## config.mk

```make
export PLATFORM = ihp-sg13g2
export DESIGN_NAME = mul_seq
export DESIGN_NICKNAME = d
export VERILOG_FILES = /design/src/rtl/mul_seq.sv
export SDC_FILE = /design/constraint.sdc
export NUM_CORES = 1
export LEC_CHECK = 0
export BUFFER_PORTS_ARGS = -buffer_cell sg13g2_buf_4
export CELL_PAD_IN_SITES_DETAIL_PLACEMENT = 0
export CELL_PAD_IN_SITES_GLOBAL_PLACEMENT = 1
export CORE_MARGIN = 22
export CORE_UTILIZATION = 45
export CTS_CLUSTER_DIAMETER = 40
export DETAILED_ROUTE_END_ITERATION = 12
export PLACE_DENSITY_LB_ADDON = 0.1
export SETUP_SLACK_MARGIN = 0.1
export SKIP_CTS_REPAIR_TIMING = 1
export SYNTH_ARGS = -nofsm -noshare
export SYNTH_HDL_FRONTEND = slang
export SYNTH_SLANG_ARGS = --single-unit
```

## constraint.sdc

```tcl
create_clock -name clock -period 4.5 [get_ports clock]
set_input_delay 0.9 -clock clock [delete_from_list [all_inputs] [get_ports clock]]
set_output_delay 0.9 -clock clock [all_outputs]
set_load 0.01 [all_outputs]
```

## src/rtl/mul_seq.sv

```systemverilog
// Iterative radix-2 shift-add multiplier for RISC-V MUL/MULH/MULHSU/MULHU.
// It retires one multiplier bit per cycle. The full 2*MULLEN-bit product is held once done is high.
module mul_seq #(
    parameter int MULLEN = 32
) (
    input  logic              clock,
    input  logic              reset,
    input  logic [1:0]        op,
    input  logic              start,
    input  logic [MULLEN-1:0] a,
    input  logic [MULLEN-1:0] b,
    output logic              done,
    output logic              match,
    output logic [MULLEN-1:0] lo,
    output logic [MULLEN-1:0] hi
);
    localparam int SW = $clog2(MULLEN + 1);
    localparam logic [SW-1:0] LAST_STEP = SW'(MULLEN);

    logic [MULLEN:0]     acc_hi;
    logic [MULLEN-1:0]   acc_lo;
    logic [MULLEN-1:0]   mcand;
    logic                neg;
    logic [SW-1:0]       step;
    logic                valid;
    logic [MULLEN-1:0]   lat_a;
    logic [MULLEN-1:0]   lat_b;
    logic                lat_sa;
    logic                lat_sb;

    logic                op_sa;
    logic                op_sb;
    logic                neg_init;
    logic [MULLEN-1:0]   abs_a;
    logic [MULLEN-1:0]   abs_b;
    logic [MULLEN:0]     acc_sum;
    logic [2*MULLEN-1:0] prod_mag;
    logic [2*MULLEN-1:0] product;

    // MUL runs as unsigned x unsigned because the low half does not depend on signedness.
    always_comb begin
        op_sa    = (op == 2'd1) || (op == 2'd2);
        op_sb    = (op == 2'd1);
        abs_a    = (op_sa && a[MULLEN-1]) ? -a : a;
        abs_b    = (op_sb && b[MULLEN-1]) ? -b : b;
        neg_init = (op_sa && a[MULLEN-1]) ^ (op_sb && b[MULLEN-1]);
        acc_sum  = acc_lo[0] ? acc_hi + {1'b0, mcand} : acc_hi;
        prod_mag = {acc_hi[MULLEN-1:0], acc_lo};
        product  = neg ? -prod_mag : prod_mag;
    end

    // Handshake: a start in any cycle (busy or idle) loads the operands and restarts the unit.
    // done stays low until MULLEN steps have run. lo/hi are valid only while done is high.
    // match tells EX that the held result already answers the current op/a/b.
    assign done  = (step == LAST_STEP);
    assign lo    = product[MULLEN-1:0];
    assign hi    = product[2*MULLEN-1:MULLEN];
    assign match = valid && done && (a == lat_a) && (b == lat_b) &&
                   ((op == 2'd0) || ((op_sa == lat_sa) && (op_sb == lat_sb)));

    always_ff @(posedge clock) begin
        if (reset) begin
            acc_hi <= '0;
            acc_lo <= '0;
            mcand  <= '0;
            neg    <= 1'b0;
            step   <= LAST_STEP;
            valid  <= 1'b0;
            lat_a  <= '0;
            lat_b  <= '0;
            lat_sa <= 1'b0;
            lat_sb <= 1'b0;
        end else if (start) begin
            acc_hi <= '0;
            acc_lo <= abs_b;
            mcand  <= abs_a;
            neg    <= neg_init;
            step   <= '0;
            valid  <= 1'b1;
            lat_a  <= a;
            lat_b  <= b;
            lat_sa <= op_sa;
            lat_sb <= op_sb;
        end else if (!done) begin
            // Conditional add, then shift {acc_hi, acc_lo} right by one with a zero entering at the top.
            acc_hi <= {1'b0, acc_sum[MULLEN:1]};
            acc_lo <= {acc_sum[0], acc_lo[MULLEN-1:1]};
            step   <= step + SW'(1);
        end
    end

endmodule
```

After elaboration in Yosys (flattened, before gate mapping). Index checks and enable logic that the tools add are counted.

Flip-flop bits (word level): 170. Bits of input ports: 69. Output and inout port bits: 66.

Add/sub/neg operators: 5. Equality and inequality tests: 8. Muxes and demuxes: 8. Bitwise logic cells: 1. Reductions and logical operators: 11.

Operator list (count): $mux 32 (4); $eq 32x32->1 (2); $mux 64 (1); $neg 32->32 (2); $neg 64->64 (1); $add 32x32->33 (1); $mux 33 (1); $mux 6 (2); $logic_and 1x1->1 (7); $add 6x1->6 const B (1); $eq 6x6->1 const B (1); $eq 1x1->1 (2); $eq 2x1->1 const B (1); $eq 2x2->1 const B (1); $logic_not 2->1 (1); $logic_or 1x1->1 (2); $ne 2x2->1 const B (1); $reduce_or 2->1 (1); $xor 1x1->1 (1).

Logic depth before layout (Yosys ltp). Gate-level depths: netlist of run 1.

Word-level depth: 6. Gate-level depth with buffers: 22. Gate-level depth less buffers: 15.

Worst setup path before layout of run 1. OpenSTA, ideal clock, no wires.

Kind: register to output. Start point: register acc_lo[0]. End point: output port hi[31]. Arrival: 2.740 ns. Data required time: 3.600 ns. Setup slack: 0.860 ns. Stages on the path, launching flop included: 23. Cells stage by stage: dfrbpq_1 > buf_4 > or4_1 > buf_4 > nor4_2 > nand4_1 > nor4_2 > nand4_1 > or2_1 > buf_4 > or4_1 > buf_4 > or4_1 > or2_1 > buf_4 > or2_1 > buf_4 > nor4_2 > nand3_1 > buf_4 > nor3_2 > nor2b_1 > xnor2_1.

Longest elaborated chain between the ends: 2.

Ends and longest elaborated chain: start: declaration (RTL line 21) `logic [MULLEN-1:0] acc_lo;`; start signal: assignment (RTL line 75) `acc_lo <= abs_b;`; start signal: assignment (RTL line 87) `acc_lo <= {acc_sum[0], acc_lo[MULLEN-1:1]};`; $neg 64->64 (RTL line 49) `product = neg ? -prod_mag : prod_mag;`; $mux 64 (RTL line 49); end: declaration (RTL line 15) `output logic [MULLEN-1:0] hi`.

No other way between the ends.

Worst setup path after layout of run 1.
Start point: register acc_lo[1]. End point: output port hi[30].

The elaborated chain is that of the path after synthesis.

==> results.txt, run 1 <==
----------------------------------------------------
[Status]
  Outcome ... finished with violations
  Failing checks ... fanout limit

[Placed design]
  Detailed placer's ending HPWL ... about 45 mm
  Placed Cells ... 2012
  Placer congestion estimate ... 0.522
  Count of buffers inserted at the top-level ports ... approximately 130

[Route]
  ANT nets after route ... 0
  Routed length on Metal2 ... about 27 mm
  Number of vias after detailed routing ... 11900
  DR iter-0 viols ... ~660
  Detailed-routed wire length on Metal3 ... 26.5 mm
  DRC errors left ... 0
  Detail-routed via count per cell ... 5.75
  Wire length on Metal4 ... about 1.2 mm
  Routed WL ... 54.9 mm
  Wire length per cell ... roughly 26 µm
  Count of TritonRoute iterations in the first routing pass ... 5

[Timing]
  Rel. slew slack ... approximately 81%
  Pins over their fanout limit ... 1
  Summed negative setup slack over all endpoints ... 0 ps
  Count of final setup violators ... 0
  Final setup skew ... 7.29 ps
  Number of hold violations in the final report ... 0
  Final number of max-transition violations ... 0
  Share of the clock period used by the worst path ... 92.6%
  RSZ-0062 raised after global routing ... false
  Slew at the pin with the worst max-slew slack ... 476 ps
  Worst Hold Margin ... 305 ps
  Upper clock frequency limit ... 240 MHz
  Period minus WS final ... 4170 ps

[Critical path]
  Worst path slowest cell ... or4_1
  Top delay family on crit path ... simple AND/OR/NAND/NOR gates
  Worst setup path class ... flip-flop to primary output
  Depth of the most critical reg-to-reg path ... 15
  Worst path bufs/invs ... 3
  Cell depth of the worst setup path ... 17
  Max incr delay on CP ... 260 ps
  Arrival time at the worst endpoint ... around 3300 ps
  Critical-path cell list ... or4_1 -> nor4_2 -> nand4_1 -> buf_2 -> nor4_2 -> nand4_1 -> or2_1 -> or4_1 -> or4_1 -> or2_1 -> or2_2 -> nor4_2 -> nand3_1 -> buf_4 -> o21ai_1 -> xnor2_1 -> buf_4
  Worst r2r src ... acc_hi[0]
  Critical register-to-register path endpoint ... acc_hi[30]
  Critical Path Fanout Max ... 7
  Kind of end point of the critical path ... primary output
  Startpoint of the most critical setup path ... acc_lo[1]
  Flop-to-flop setup slack ... 1440 ps
  Critical path data required time ... 3600 ps
  Worst setup endpoint ... hi[30]
  Worst setup SP type ... flip-flop

[Pwr]
  Peak ir drop on the vdd network ... roughly 0.0023 V
  Leakage ... 1660 nW
  Power per unit of standard cell area ... 161 nW/µm²

[Synthesis]
  Number of instances in the synthesized netlist ... approximately 1800
  XOR/XNOR share of the synthesized area ... a little over an eighth
  Post-synthesis instance area ... about 24000 µm²
  Most used DFF post-synth ... dfrbpq_1
  Multiplexer share of the synthesized area ... 0.458%
  Yosys warnings ... 1
  Combinational family with the most area after synthesis ... simple AND/OR/NAND/NOR gates
  Synthesized-area fraction occupied by ao, oa, aoi and oai cells ... 13.6%
  Per-instance average area after synthesis ... 12.9 µm²
  Share of synthesized cell area in and, or, nand and nor gates ... 27.5%
  Count of distinct cell types in the synthesized netlist ... 31
  Sequential-to-total area share from yosys stat ... roughly a third
  Number of flip-flops and latches in the synthesized netlist ... 169

[Clocking]
  Number of H-tree branching levels ... 5
  Reg clk slew, reported paths ... about 30 ps
  Clock tree from TritonCTS ... built
  Clk Latency, worst-skew pair ... 380 ps
  Longest Clk Path Bufs ... 3
  Cell at the root of the clock tree ... buf_8
  Clock buffers created by TritonCTS ... 49
  Sinks on Clock Net ... 169

[Floorplan]
  Die Wd ... between 200 and 300 µm
  Die H ... 274 µm
  Number of primary I/O pins ... 135
  Tap cells ... 0
  Die area ... approximately 75000 µm²
  Row count ... 60
  Core Area ... 52000 µm²
  Starting Density ... 45.7%

[Global routing]
  Antenna violations before repair ... 0
  First-pass GRT wire length ... 83.6 mm
  Aggregate global-route resource usage ... 9.48%
  Overflow left after global routing ... 0
  Maximum number of pins on one net before global-route repair ... 17
  Number of global-route vias before repair ... 12200

[Finish]
  Growth of design area from synthesis to finish ... 15.7%
  Final nets ... 2137
  Filler-free cell count of the finished design ... 2075
  Fraction of layout instances using a drive strength above 1 ... under 10%
  Diodes inserted ... 0

[Run]
  Maximum Capacitance Violations ... 0

[Min path]
  Kind of path behind the tightest hold check ... flip-flop to flip-flop

----------------------------------------------------
-- layout make-up --
cell class / count / area [µm²]
Fill cell: 3101 / 24500
Tie cell: 169 / 1230
Sequential cell: 169 / 8280
Multi-Input combinational cell: 1338 / 13100
Clock inverter: 9 / 49.0
Inverter: 72 / 392
Clock buffer: 49 / 1500
Timing Repair Buffer: 269 / 2930
-- worst register-to-register path: cells and delay by family (launching register included) --
kind	cells	stage delay [ps]
compound gates	10	1780
flops	1	260
simple gates	5	870
-- kinds of logic (layout without fill, tap and decap cells) --
group,after synthesis,count (layout)
xor gates and xnor gates,223,223
and+or+nand+nor,770,770
other,1,169
buffers and inverters,333,399
DFF,169,169
AOI/OAI and AO/OA,339,339
muxes,6,6
-- power breakdown --
part,internal (mW),switching [mW]
Combinational,0.276,0.350
Clock,1.06,0.541
Sequential,2.13,0.0675
-- cell usage after synthesis (13+ instances only) --
cell,count,area [µm²]
a21o_1,13,165
a22oi_1,27,293
nor2_1,185,1340
and2_1,20,181
nor3_1,49,445
a21oi_1,168,1520
nand2_1,249,1810
nor4_1,17,185
nor2b_1,13,118
nand2b_1,91,826
xnor2_1,189,2740
buf_1,241,1750
nand4_1,36,392
dfrbpq_1,169,8280
nand3_1,35,318
or2_1,35,318
xor2_1,34,494
inv_1,72,392
o21ai_1,121,1100
-- cells in the final DEF (no fill, tap or decap), types with 34 or more instances in the layout --
| cell | n |
|---|---|
| nand3_1 | 35 |
| xnor2_1 | 189 |
| nor2_1 | 185 |
| tiehi | 169 |
| nand4_1 | 36 |
| nand2_1 | 249 |
| buf_4 | 135 |
| or2_1 | 34 |
| nand2b_1 | 91 |
| o21ai_1 | 121 |
| inv_1 | 81 |
| a21oi_1 | 168 |
| nor3_1 | 49 |
| buf_1 | 133 |
| xor2_1 | 34 |
| dfrbpq_1 | 169 |
-- registers in the layout (all words and copies together), names as in the netlist --
signal  cells
step        6
acc_lo     32
mcand      32
neg         1
lat_b      32
lat_a      31
lat_sb      1
acc_hi     32
valid       1
lat_sa      1
-- stage by stage --
step | setup slack, ps | power (mW) | area, µm² | util, %
2_1_floorplan | 860 | 2.61 | 25000 | -
3_3_place_gp | 568 | 2.84 | 25900 | 49.8
3_5_place_dp | 507 | 2.85 | 25900 | 49.8
4_1_cts | 90.8 | 4.45 | 27400 | 52.7
5_1_grt | 62.9 | 4.60 | 27500 | 52.8
6_report | 331 | 4.43 | 27500 | 52.8
-- metal layers --
| layer | track usage [%] | up-vias | part of all wire, % |
|---|---|---|---|
| Metal5 | 0 | - | 0.057 |
| Metal4 | 0.0741 | 5 | 2.1 |
| Metal3 | 16.7 | 197 | 48 |
| Metal2 | 21.6 | 5375 | 49 |
| Metal1 | - | 6346 | - |
-- how the worst min path moves through the flow --
stage          startpoint        end  slack, ps  depth (start not counted)
4_1_cts          lat_b[6]   lat_b[6]        310                          2
3_3_place_gp    mcand[27]  mcand[27]        270                          2
3_5_place_dp     lat_b[6]   lat_b[6]        300                          2
6_report        mcand[27]  mcand[27]        310                          2
2_1_floorplan     step[0]    step[0]        270                          1
5_1_grt         mcand[27]  mcand[27]        320                          2
Power figures use the tool's default switching activity.
==> inputs of run 2 (changes only) <==
--- a/config.mk
+++ b/config.mk
@@ -5,6 +5,7 @@
 export SDC_FILE = /design/constraint.sdc
 export NUM_CORES = 1
 export LEC_CHECK = 0
+export ABC_AREA = 1
 export BUFFER_PORTS_ARGS = -buffer_cell sg13g2_buf_4
 export CELL_PAD_IN_SITES_DETAIL_PLACEMENT = 0
 export CELL_PAD_IN_SITES_GLOBAL_PLACEMENT = 1
==> run 2 against run 1 <==
Effect of this change: the run ends with fanout limit, setup timing unresolved; largest cell class unchanged; combinational power down 6.4%; hold slack worse by 26 ps; via count up 4.1%; highest routed layer unchanged; routed wire length up 5.7%; sequential power about the same; largest power group unchanged; global-route usage up 1.1 points.
==> results.txt, run 2 <==
----------------------------------------------------
[Timing]
  Pins over their fanout limit ... 1 (unchanged)
  Upper clock frequency limit ... 200 MHz (-17%)
  Number of hold violations in the final report ... 0 (unchanged)
  Slew at the pin with the worst max-slew slack ... 447 ps (-29.3 ps)
  Final number of max-transition violations ... 0 (unchanged)
  RSZ-0062 raised after global routing ... true
  Rel. slew slack ... 82.2% (+1.2 points)
  Final setup skew ... 7.71 ps (+0.418 ps)
  Period minus WS final ... 4990 ps (+824 ps)
  Final worst setup slack ... -493 ps (-824 ps)
  Share of the clock period used by the worst path ... 111% (+18 points)
  Count of final setup violators ... 23 (+23)

[Floorplan]
  Number of primary I/O pins ... 135 (unchanged)
  Die Wd ... 260 µm (-4.9%)
  Die area ... 67800 µm² (-9.6%)
  Tap cells ... 0 (unchanged)
  Core Area ... 46500 µm² (-11%)
  Die H ... 260 µm (-4.9%)
  Row count ... 57 (-5.0%)
  Starting Density ... 45.2% (-0.43 points)

[Clocking]
  Longest Clk Path Bufs ... 3 (unchanged)
  Reg clk slew, reported paths ... 30 ps (about the same)
  Cell at the root of the clock tree ... buf_8
  Number of H-tree branching levels ... 5 (unchanged)
  Clk Latency, worst-skew pair ... 380 ps (about the same)
  Sinks on Clock Net ... 169 (unchanged)
  Clock tree from TritonCTS ... built
  Clock buffers created by TritonCTS ... 49 (unchanged)

[Critical path]
  Critical path data required time ... 3600 ps (about the same)
  Worst setup SP type ... flip-flop
  Worst path bufs/invs ... 33 (+30)
  Cell with the most instances on the worst path ... buf_1
  Arrival time at the worst endpoint ... 4090 ps (+820 ps)
  Critical Path Fanout Max ... 3 (-4)
  Flop-to-flop setup slack ... 1480 ps (+40 ps)
  Worst path slowest cell ... dfrbpq_2
  Max incr delay on CP ... 200 ps (-60 ps)
  Top delay family on crit path ... buffers and inverters
  Worst setup path class ... flip-flop to primary output
  Kind of end point of the critical path ... primary output

[Finish]
  Area of all placed cells without fillers ... 27100 µm² (-1.6%)
  Filler instances ... 2699 (-13%)
  Filler-free cell count of the finished design ... 2169 (+4.5%)
  Post-Route Utilization ... 58.1% (+5.3 points)
  Most common library cell in the layout ignoring fill and taps ... nand2_1
  Most used cells in the layout excluding fill and tap cells ... nand2_1, buf_1, inv_1
  Growth of design area from synthesis to finish ... 28.5%
  Diodes inserted ... 0 (unchanged)
  Final nets ... 2231 (+4.4%)
  Fraction of layout instances using a drive strength above 1 ... 12.2% (+2.8 points)

[Synthesis]
  Leading cell types by count after synthesis ... nand2_1, inv_1, dfrbpq_1, o21ai_1, nor2_1
  Per-instance average area after synthesis ... 12.8 µm² (-0.98%)
  Number of instances in the synthesized netlist ... 1647 (-11%)
  Number of flip-flops and latches in the synthesized netlist ... 169 (unchanged)
  Post-synthesis instance area ... 21100 µm² (-11%)
  Proportion of netlist area held by the largest area contributor ... 39.3% (+4.5 points)
  Leading post-synthesis cells by cell area ... dfrbpq_1, nand2_1, o21ai_1, xnor2_1, inv_1
  Sequential-to-total area share from yosys stat ... 39.3% (+4.5 points)
  Cell type contributing the most total cell area after synthesis ... dfrbpq_1
  Most frequent cell after synthesis ... nand2_1
  Yosys warnings ... 1 (unchanged)
  Count of distinct cell types in the synthesized netlist ... 34 (+9.7%)
  Most used DFF post-synth ... dfrbpq_1

[Placed design]
  Setup Slack @ Placement ... 92.7 ps (-415 ps)
  Placed inst area ... 24300 µm² (-6.2%)
  Detailed placer's ending HPWL ... 45.5 mm (+2.1%)
  Placed Cells ... 1962 (-2.5%)
  Count of buffers inserted at the top-level ports ... 134 (unchanged)
  Placer congestion estimate ... 0.534 (+2.3%)

[Route]
  Count of TritonRoute iterations in the first routing pass ... 5 (unchanged)
  DR iter-0 viols ... 734 (+11%)
  Number of vias after detailed routing ... 12400 (+4.1%)
  DRC errors left ... 0 (unchanged)
  Wire length per cell ... 26.7 µm (+1.1%)
  Detail-routed via count per cell ... 5.72 (-0.46%)
  Routed WL ... 58.0 mm (+5.7%)
  ANT nets after route ... 0 (unchanged)

[Global routing]
  Overflow left after global routing ... 0 (unchanged)
  Number of global-route vias before repair ... 11800 (-2.7%)
  First-pass GRT wire length ... 82.2 mm (-1.7%)
  Maximum number of pins on one net before global-route repair ... 17 (unchanged)
  Antenna violations before repair ... 0 (unchanged)
  Aggregate global-route resource usage ... 10.5% (+1.1 points)

[Status]
  Outcome ... finished with violations
  Failing checks ... fanout limit, setup timing

[Pwr]
  Power per unit of standard cell area ... 161 nW/µm² (about the same)
  PnR Total Power ... 4.36 mW (-1.6%)
  Leakage ... 1350 nW (-19%)
  Peak ir drop on the vdd network ... 0.00666 V (+190%)

[Min path]
  Kind of path behind the tightest hold check ... flip-flop to flip-flop

[Run]
  Maximum Capacitance Violations ... 0 (unchanged)

----------------------------------------------------
==> run 2: changes by cell type after synthesis, moves of 44 or more <==
cell / delta
inv_1: +151
nand3_1: +58
xnor2_1: -97
a22oi_1: +44
a21oi_1: -67
buf_1: -171
nor2_1: -73
nand2_1: +83
nand2b_1: -52
==> run 2: logic make-up after synthesis <==
family | synth area share [%]
AND/OR/NAND/NOR | 27.8
AO/OA/AOI/OAI | 16.8
other | 0.0345
buffers and inverters | 8.80
XOR/XNOR | 7.24
flip-flops | 39.3
==> run 2: path summary, 6_finish.rpt <==
path / from / to / cells after the start
worst max-delay path: acc_lo[2] / lo[14] / 45
worst min register to register: step[0] / step[0] / 1
worst min-delay path: step[0] / step[0] / 1
worst max register to register: mcand[0] / acc_hi[29] / 35
==> run 2: final cells by class <==
cell class	instances	area, µm²	area share (%)
Multi-Input combinational cell	1172	11000	40.6
Sequential cell	169	8290	30.6
Timing Repair Buffer	370	3710	13.7
Clock buffer	49	1500	5.56
Inverter	231	1290	4.78
Tie cell	169	1230	4.53
Clock inverter	9	49.0	0.181
==> run 2: where the power goes <==
part	switching, mW	internal [mW]
sequential	0.0491	2.13
combinational	0.337	0.250
clock	0.529	1.06
total	0.915	3.44
==> run 2: metal layers <==
| layer | vias up | wire length (µm) | GRT usage [%] |
|---|---|---|---|
| Metal1 | 6393 | - | - |
| Metal2 | 5654 | 28000 | 24.3 |
| Metal3 | 355 | 27400 | 18.5 |
| Metal4 | 4 | 2650 | 0 |
| Metal5 | - | 16 | 0 |
==> run 2: stage by stage <==
| step | hold WS [ps] | TNS [ps] |
|---|---|---|
| CTS | 273 | -2650 |
| global placement | 262 | 0 |
| detailed placement | 265 | 0 |
| finish | 279 | -4690 |
| floorplan | 246 | 0 |
| global route | 279 | -12000 |
==> inputs of run 3 (changes only) <==
==> constraint.sdc (replaced) <==
create_clock -name clock -period 4.6 [get_ports clock]
set_input_delay 0.92 -clock clock [delete_from_list [all_inputs] [get_ports clock]]
set_output_delay 0.92 -clock clock [all_outputs]
set_load 0.01 [all_outputs]
==> run 3 against run 2 <==
Effect of this change: hold slack worse by 5.4 ps; critical path depth stayed put; die area stayed put; sequential share of layout area is 0.31 points higher; largest cell class unchanged; critical endpoint is now lo[16]; routed wire length is 2.0% lower; first-iteration DRC count is 0.68% lower; sequential power is 2% lower; the run still ends with fanout limit, setup timing unresolved.
==> results.txt, run 3 (synthesized netlist as in run 2, its figures left out) <==
----------------------------------------------------
[Status]
  Outcome ... finished with violations
  Failing checks ... fanout limit, setup timing

[Floorplan]
  Die area ... 67800 µm² (unchanged)
  Row count ... 57 (unchanged)
  Tap cells ... 0 (unchanged)
  Core Area ... 46500 µm² (unchanged)
  Starting Density ... 45.2% (unchanged)
  Die H ... 260 µm (unchanged)
  Number of primary I/O pins ... 135 (unchanged)
  Die Wd ... 260 µm (unchanged)

[Finish]
  Diodes inserted ... 0 (unchanged)
  Growth of design area from synthesis to finish ... 27.2%
  Post-Route Utilization ... 57.6% (-0.58 points)
  Most common library cell in the layout ignoring fill and taps ... nand2_1
  Final nets ... 2203 (-1.3%)
  Most used cells in the layout excluding fill and tap cells ... nand2_1, inv_1, buf_1
  Fraction of layout instances using a drive strength above 1 ... 11.9% (-0.31 points)

[Timing]
  Final setup skew ... 10.3 ps (+2.57 ps)
  Rel. slew slack ... 82.7% (+0.56 points)
  Share of the clock period used by the worst path ... 110%
  Worst Hold Margin ... 274 ps (-5.38 ps)
  Upper clock frequency limit ... 198 MHz
  Final number of max-transition violations ... 0 (unchanged)
  Pins over their fanout limit ... 1 (unchanged)
  RSZ-0062 raised after global routing ... true
  Slew at the pin with the worst max-slew slack ... 433 ps (-14.0 ps)
  Period minus WS final ... 5050 ps
  Number of hold violations in the final report ... 0 (unchanged)
  Count of final setup violators ... 19 (-17%)
  Final worst setup slack ... -447 ps (+46.8 ps)

[Pwr]
  Power per unit of standard cell area ... 159 nW/µm² (-1.4%)
  PnR Total Power ... 4.25 mW (-2.4%)
  Peak ir drop on the vdd network ... 0.00937 V (+41%)
  Leakage ... 1360 nW (+1.2%)

[Clocking]
  Clock buffers created by TritonCTS ... 49 (unchanged)
  Clock tree from TritonCTS ... built
  Cell at the root of the clock tree ... buf_8
  Longest Clk Path Bufs ... 3 (unchanged)
  Sinks on Clock Net ... 169 (unchanged)
  Clk Latency, worst-skew pair ... 380 ps (about the same)
  Number of H-tree branching levels ... 5 (unchanged)
  Reg clk slew, reported paths ... 30 ps (about the same)

[Global routing]
  Overflow left after global routing ... 0 (unchanged)
  Aggregate global-route resource usage ... 10.5% (-0.066 points)
  First-pass GRT wire length ... 81.7 mm (-0.53%)
  Maximum number of pins on one net before global-route repair ... 17 (unchanged)
  Number of global-route vias before repair ... 11800 (-0.0085%)
  Antenna violations before repair ... 0 (unchanged)

[Route]
  Wire length per cell ... 26.5 µm (-0.73%)
  ANT nets after route ... 0 (unchanged)
  Routed length on Metal2 ... 27.0 mm (-3.3%)
  DR iter-0 viols ... 729 (-0.68%)
  Detailed-routed wire length on Metal3 ... 27.0 mm (-1.4%)
  DRC errors left ... 0 (unchanged)
  Count of TritonRoute iterations in the first routing pass ... 5 (unchanged)
  Routed WL ... 56.8 mm (-2.0%)
  Number of vias after detailed routing ... 12300 (-1.0%)
  Detail-routed via count per cell ... 5.74 (+0.27%)
  Wire length on Metal4 ... 2.80 mm (+5.8%)

[Critical path]
  Cell with the most instances on the worst path ... buf_1
  Arrival time at the worst endpoint ... 4130 ps (+40 ps)
  Critical path data required time ... 3680 ps (+80 ps)
  Worst path slowest cell ... dfrbpq_2
  Worst setup path class ... flip-flop to primary output
  Max incr delay on CP ... 220 ps (+20 ps)
  Critical Path Fanout Max ... 5 (+2)
  Kind of end point of the critical path ... primary output
  Worst setup SP type ... flip-flop

[Placed design]
  Detailed placer's ending HPWL ... 45.4 mm (about the same)
  Count of buffers inserted at the top-level ports ... 134 (unchanged)
  Placer congestion estimate ... 0.532 (-0.37%)

[Run]
  Maximum Capacitance Violations ... 0 (unchanged)

[Min path]
  Kind of path behind the tightest hold check ... flip-flop to flip-flop

----------------------------------------------------
-- run 3: cell types whose count changed in the layout (fill, tap and decap cells not counted), sizes merged --
cell  previous run  this run
buf            419       391
-- run 3: final cells by class --
cell class	count	area, µm²
Fill cell	2721	19800
Multi-Input combinational cell	1172	11000
Sequential cell	169	8290
Timing Repair Buffer	342	3470
Clock buffer	49	1500
Inverter	231	1290
Tie cell	169	1230
Clock inverter	9	49.0
-- run 3: routing by layer --
metal   share of wire (%)  global-route usage (%)  vias up
Metal4                4.9                       0        2
Metal5                  0                       0        -
Metal2                 48                    24.1     5588
Metal3                 47                    18.3      364
Metal1                  -                       -     6325
-- run 3: path summary, 6_finish.rpt --
| kind | start | to | slack [ps] | cells past startpoint |
|---|---|---|---|---|
| min | step[0] | step[0] | 270 | 1 |
| max reg2reg | mcand[0] | acc_hi[29] | 1580 | 35 |
| max | acc_lo[0] | lo[16] | -450 | 45 |
| min reg2reg | step[0] | step[0] | 270 | 1 |
-- run 3: power by group --
part / internal, mW / total (mW) / switching (mW)
combinational: 0.238 / 0.560 / 0.321
clock: 1.04 / 1.56 / 0.522
sequential: 2.09 / 2.13 / 0.0466
total: 3.36 / 4.25 / 0.890
-- run 3: per-stage QoR --
| stage | instances | setup WS, ps | TNS [ps] | cell area (µm²) |
|---|---|---|---|---|
| finish | 2141 | -447 | -3560 | 26800 |
| global route | 2141 | -652 | -9830 | 26800 |
| CTS | 2019 | -254 | -1740 | 25800 |
| detailed placement | 1961 | 164 | 0 | 24300 |
| global placement | 1961 | 220 | 0 | 24300 |
| floorplan | 1815 | 888 | 0 | 22300 |
-- run 3: worst max-delay path, delay by kind of cell, from the launching register on --
kind          cells  cell delay (ps)
buf+inv          31             2190
xor+xnor          1              100
flops             1              220
simple gates     13             1240
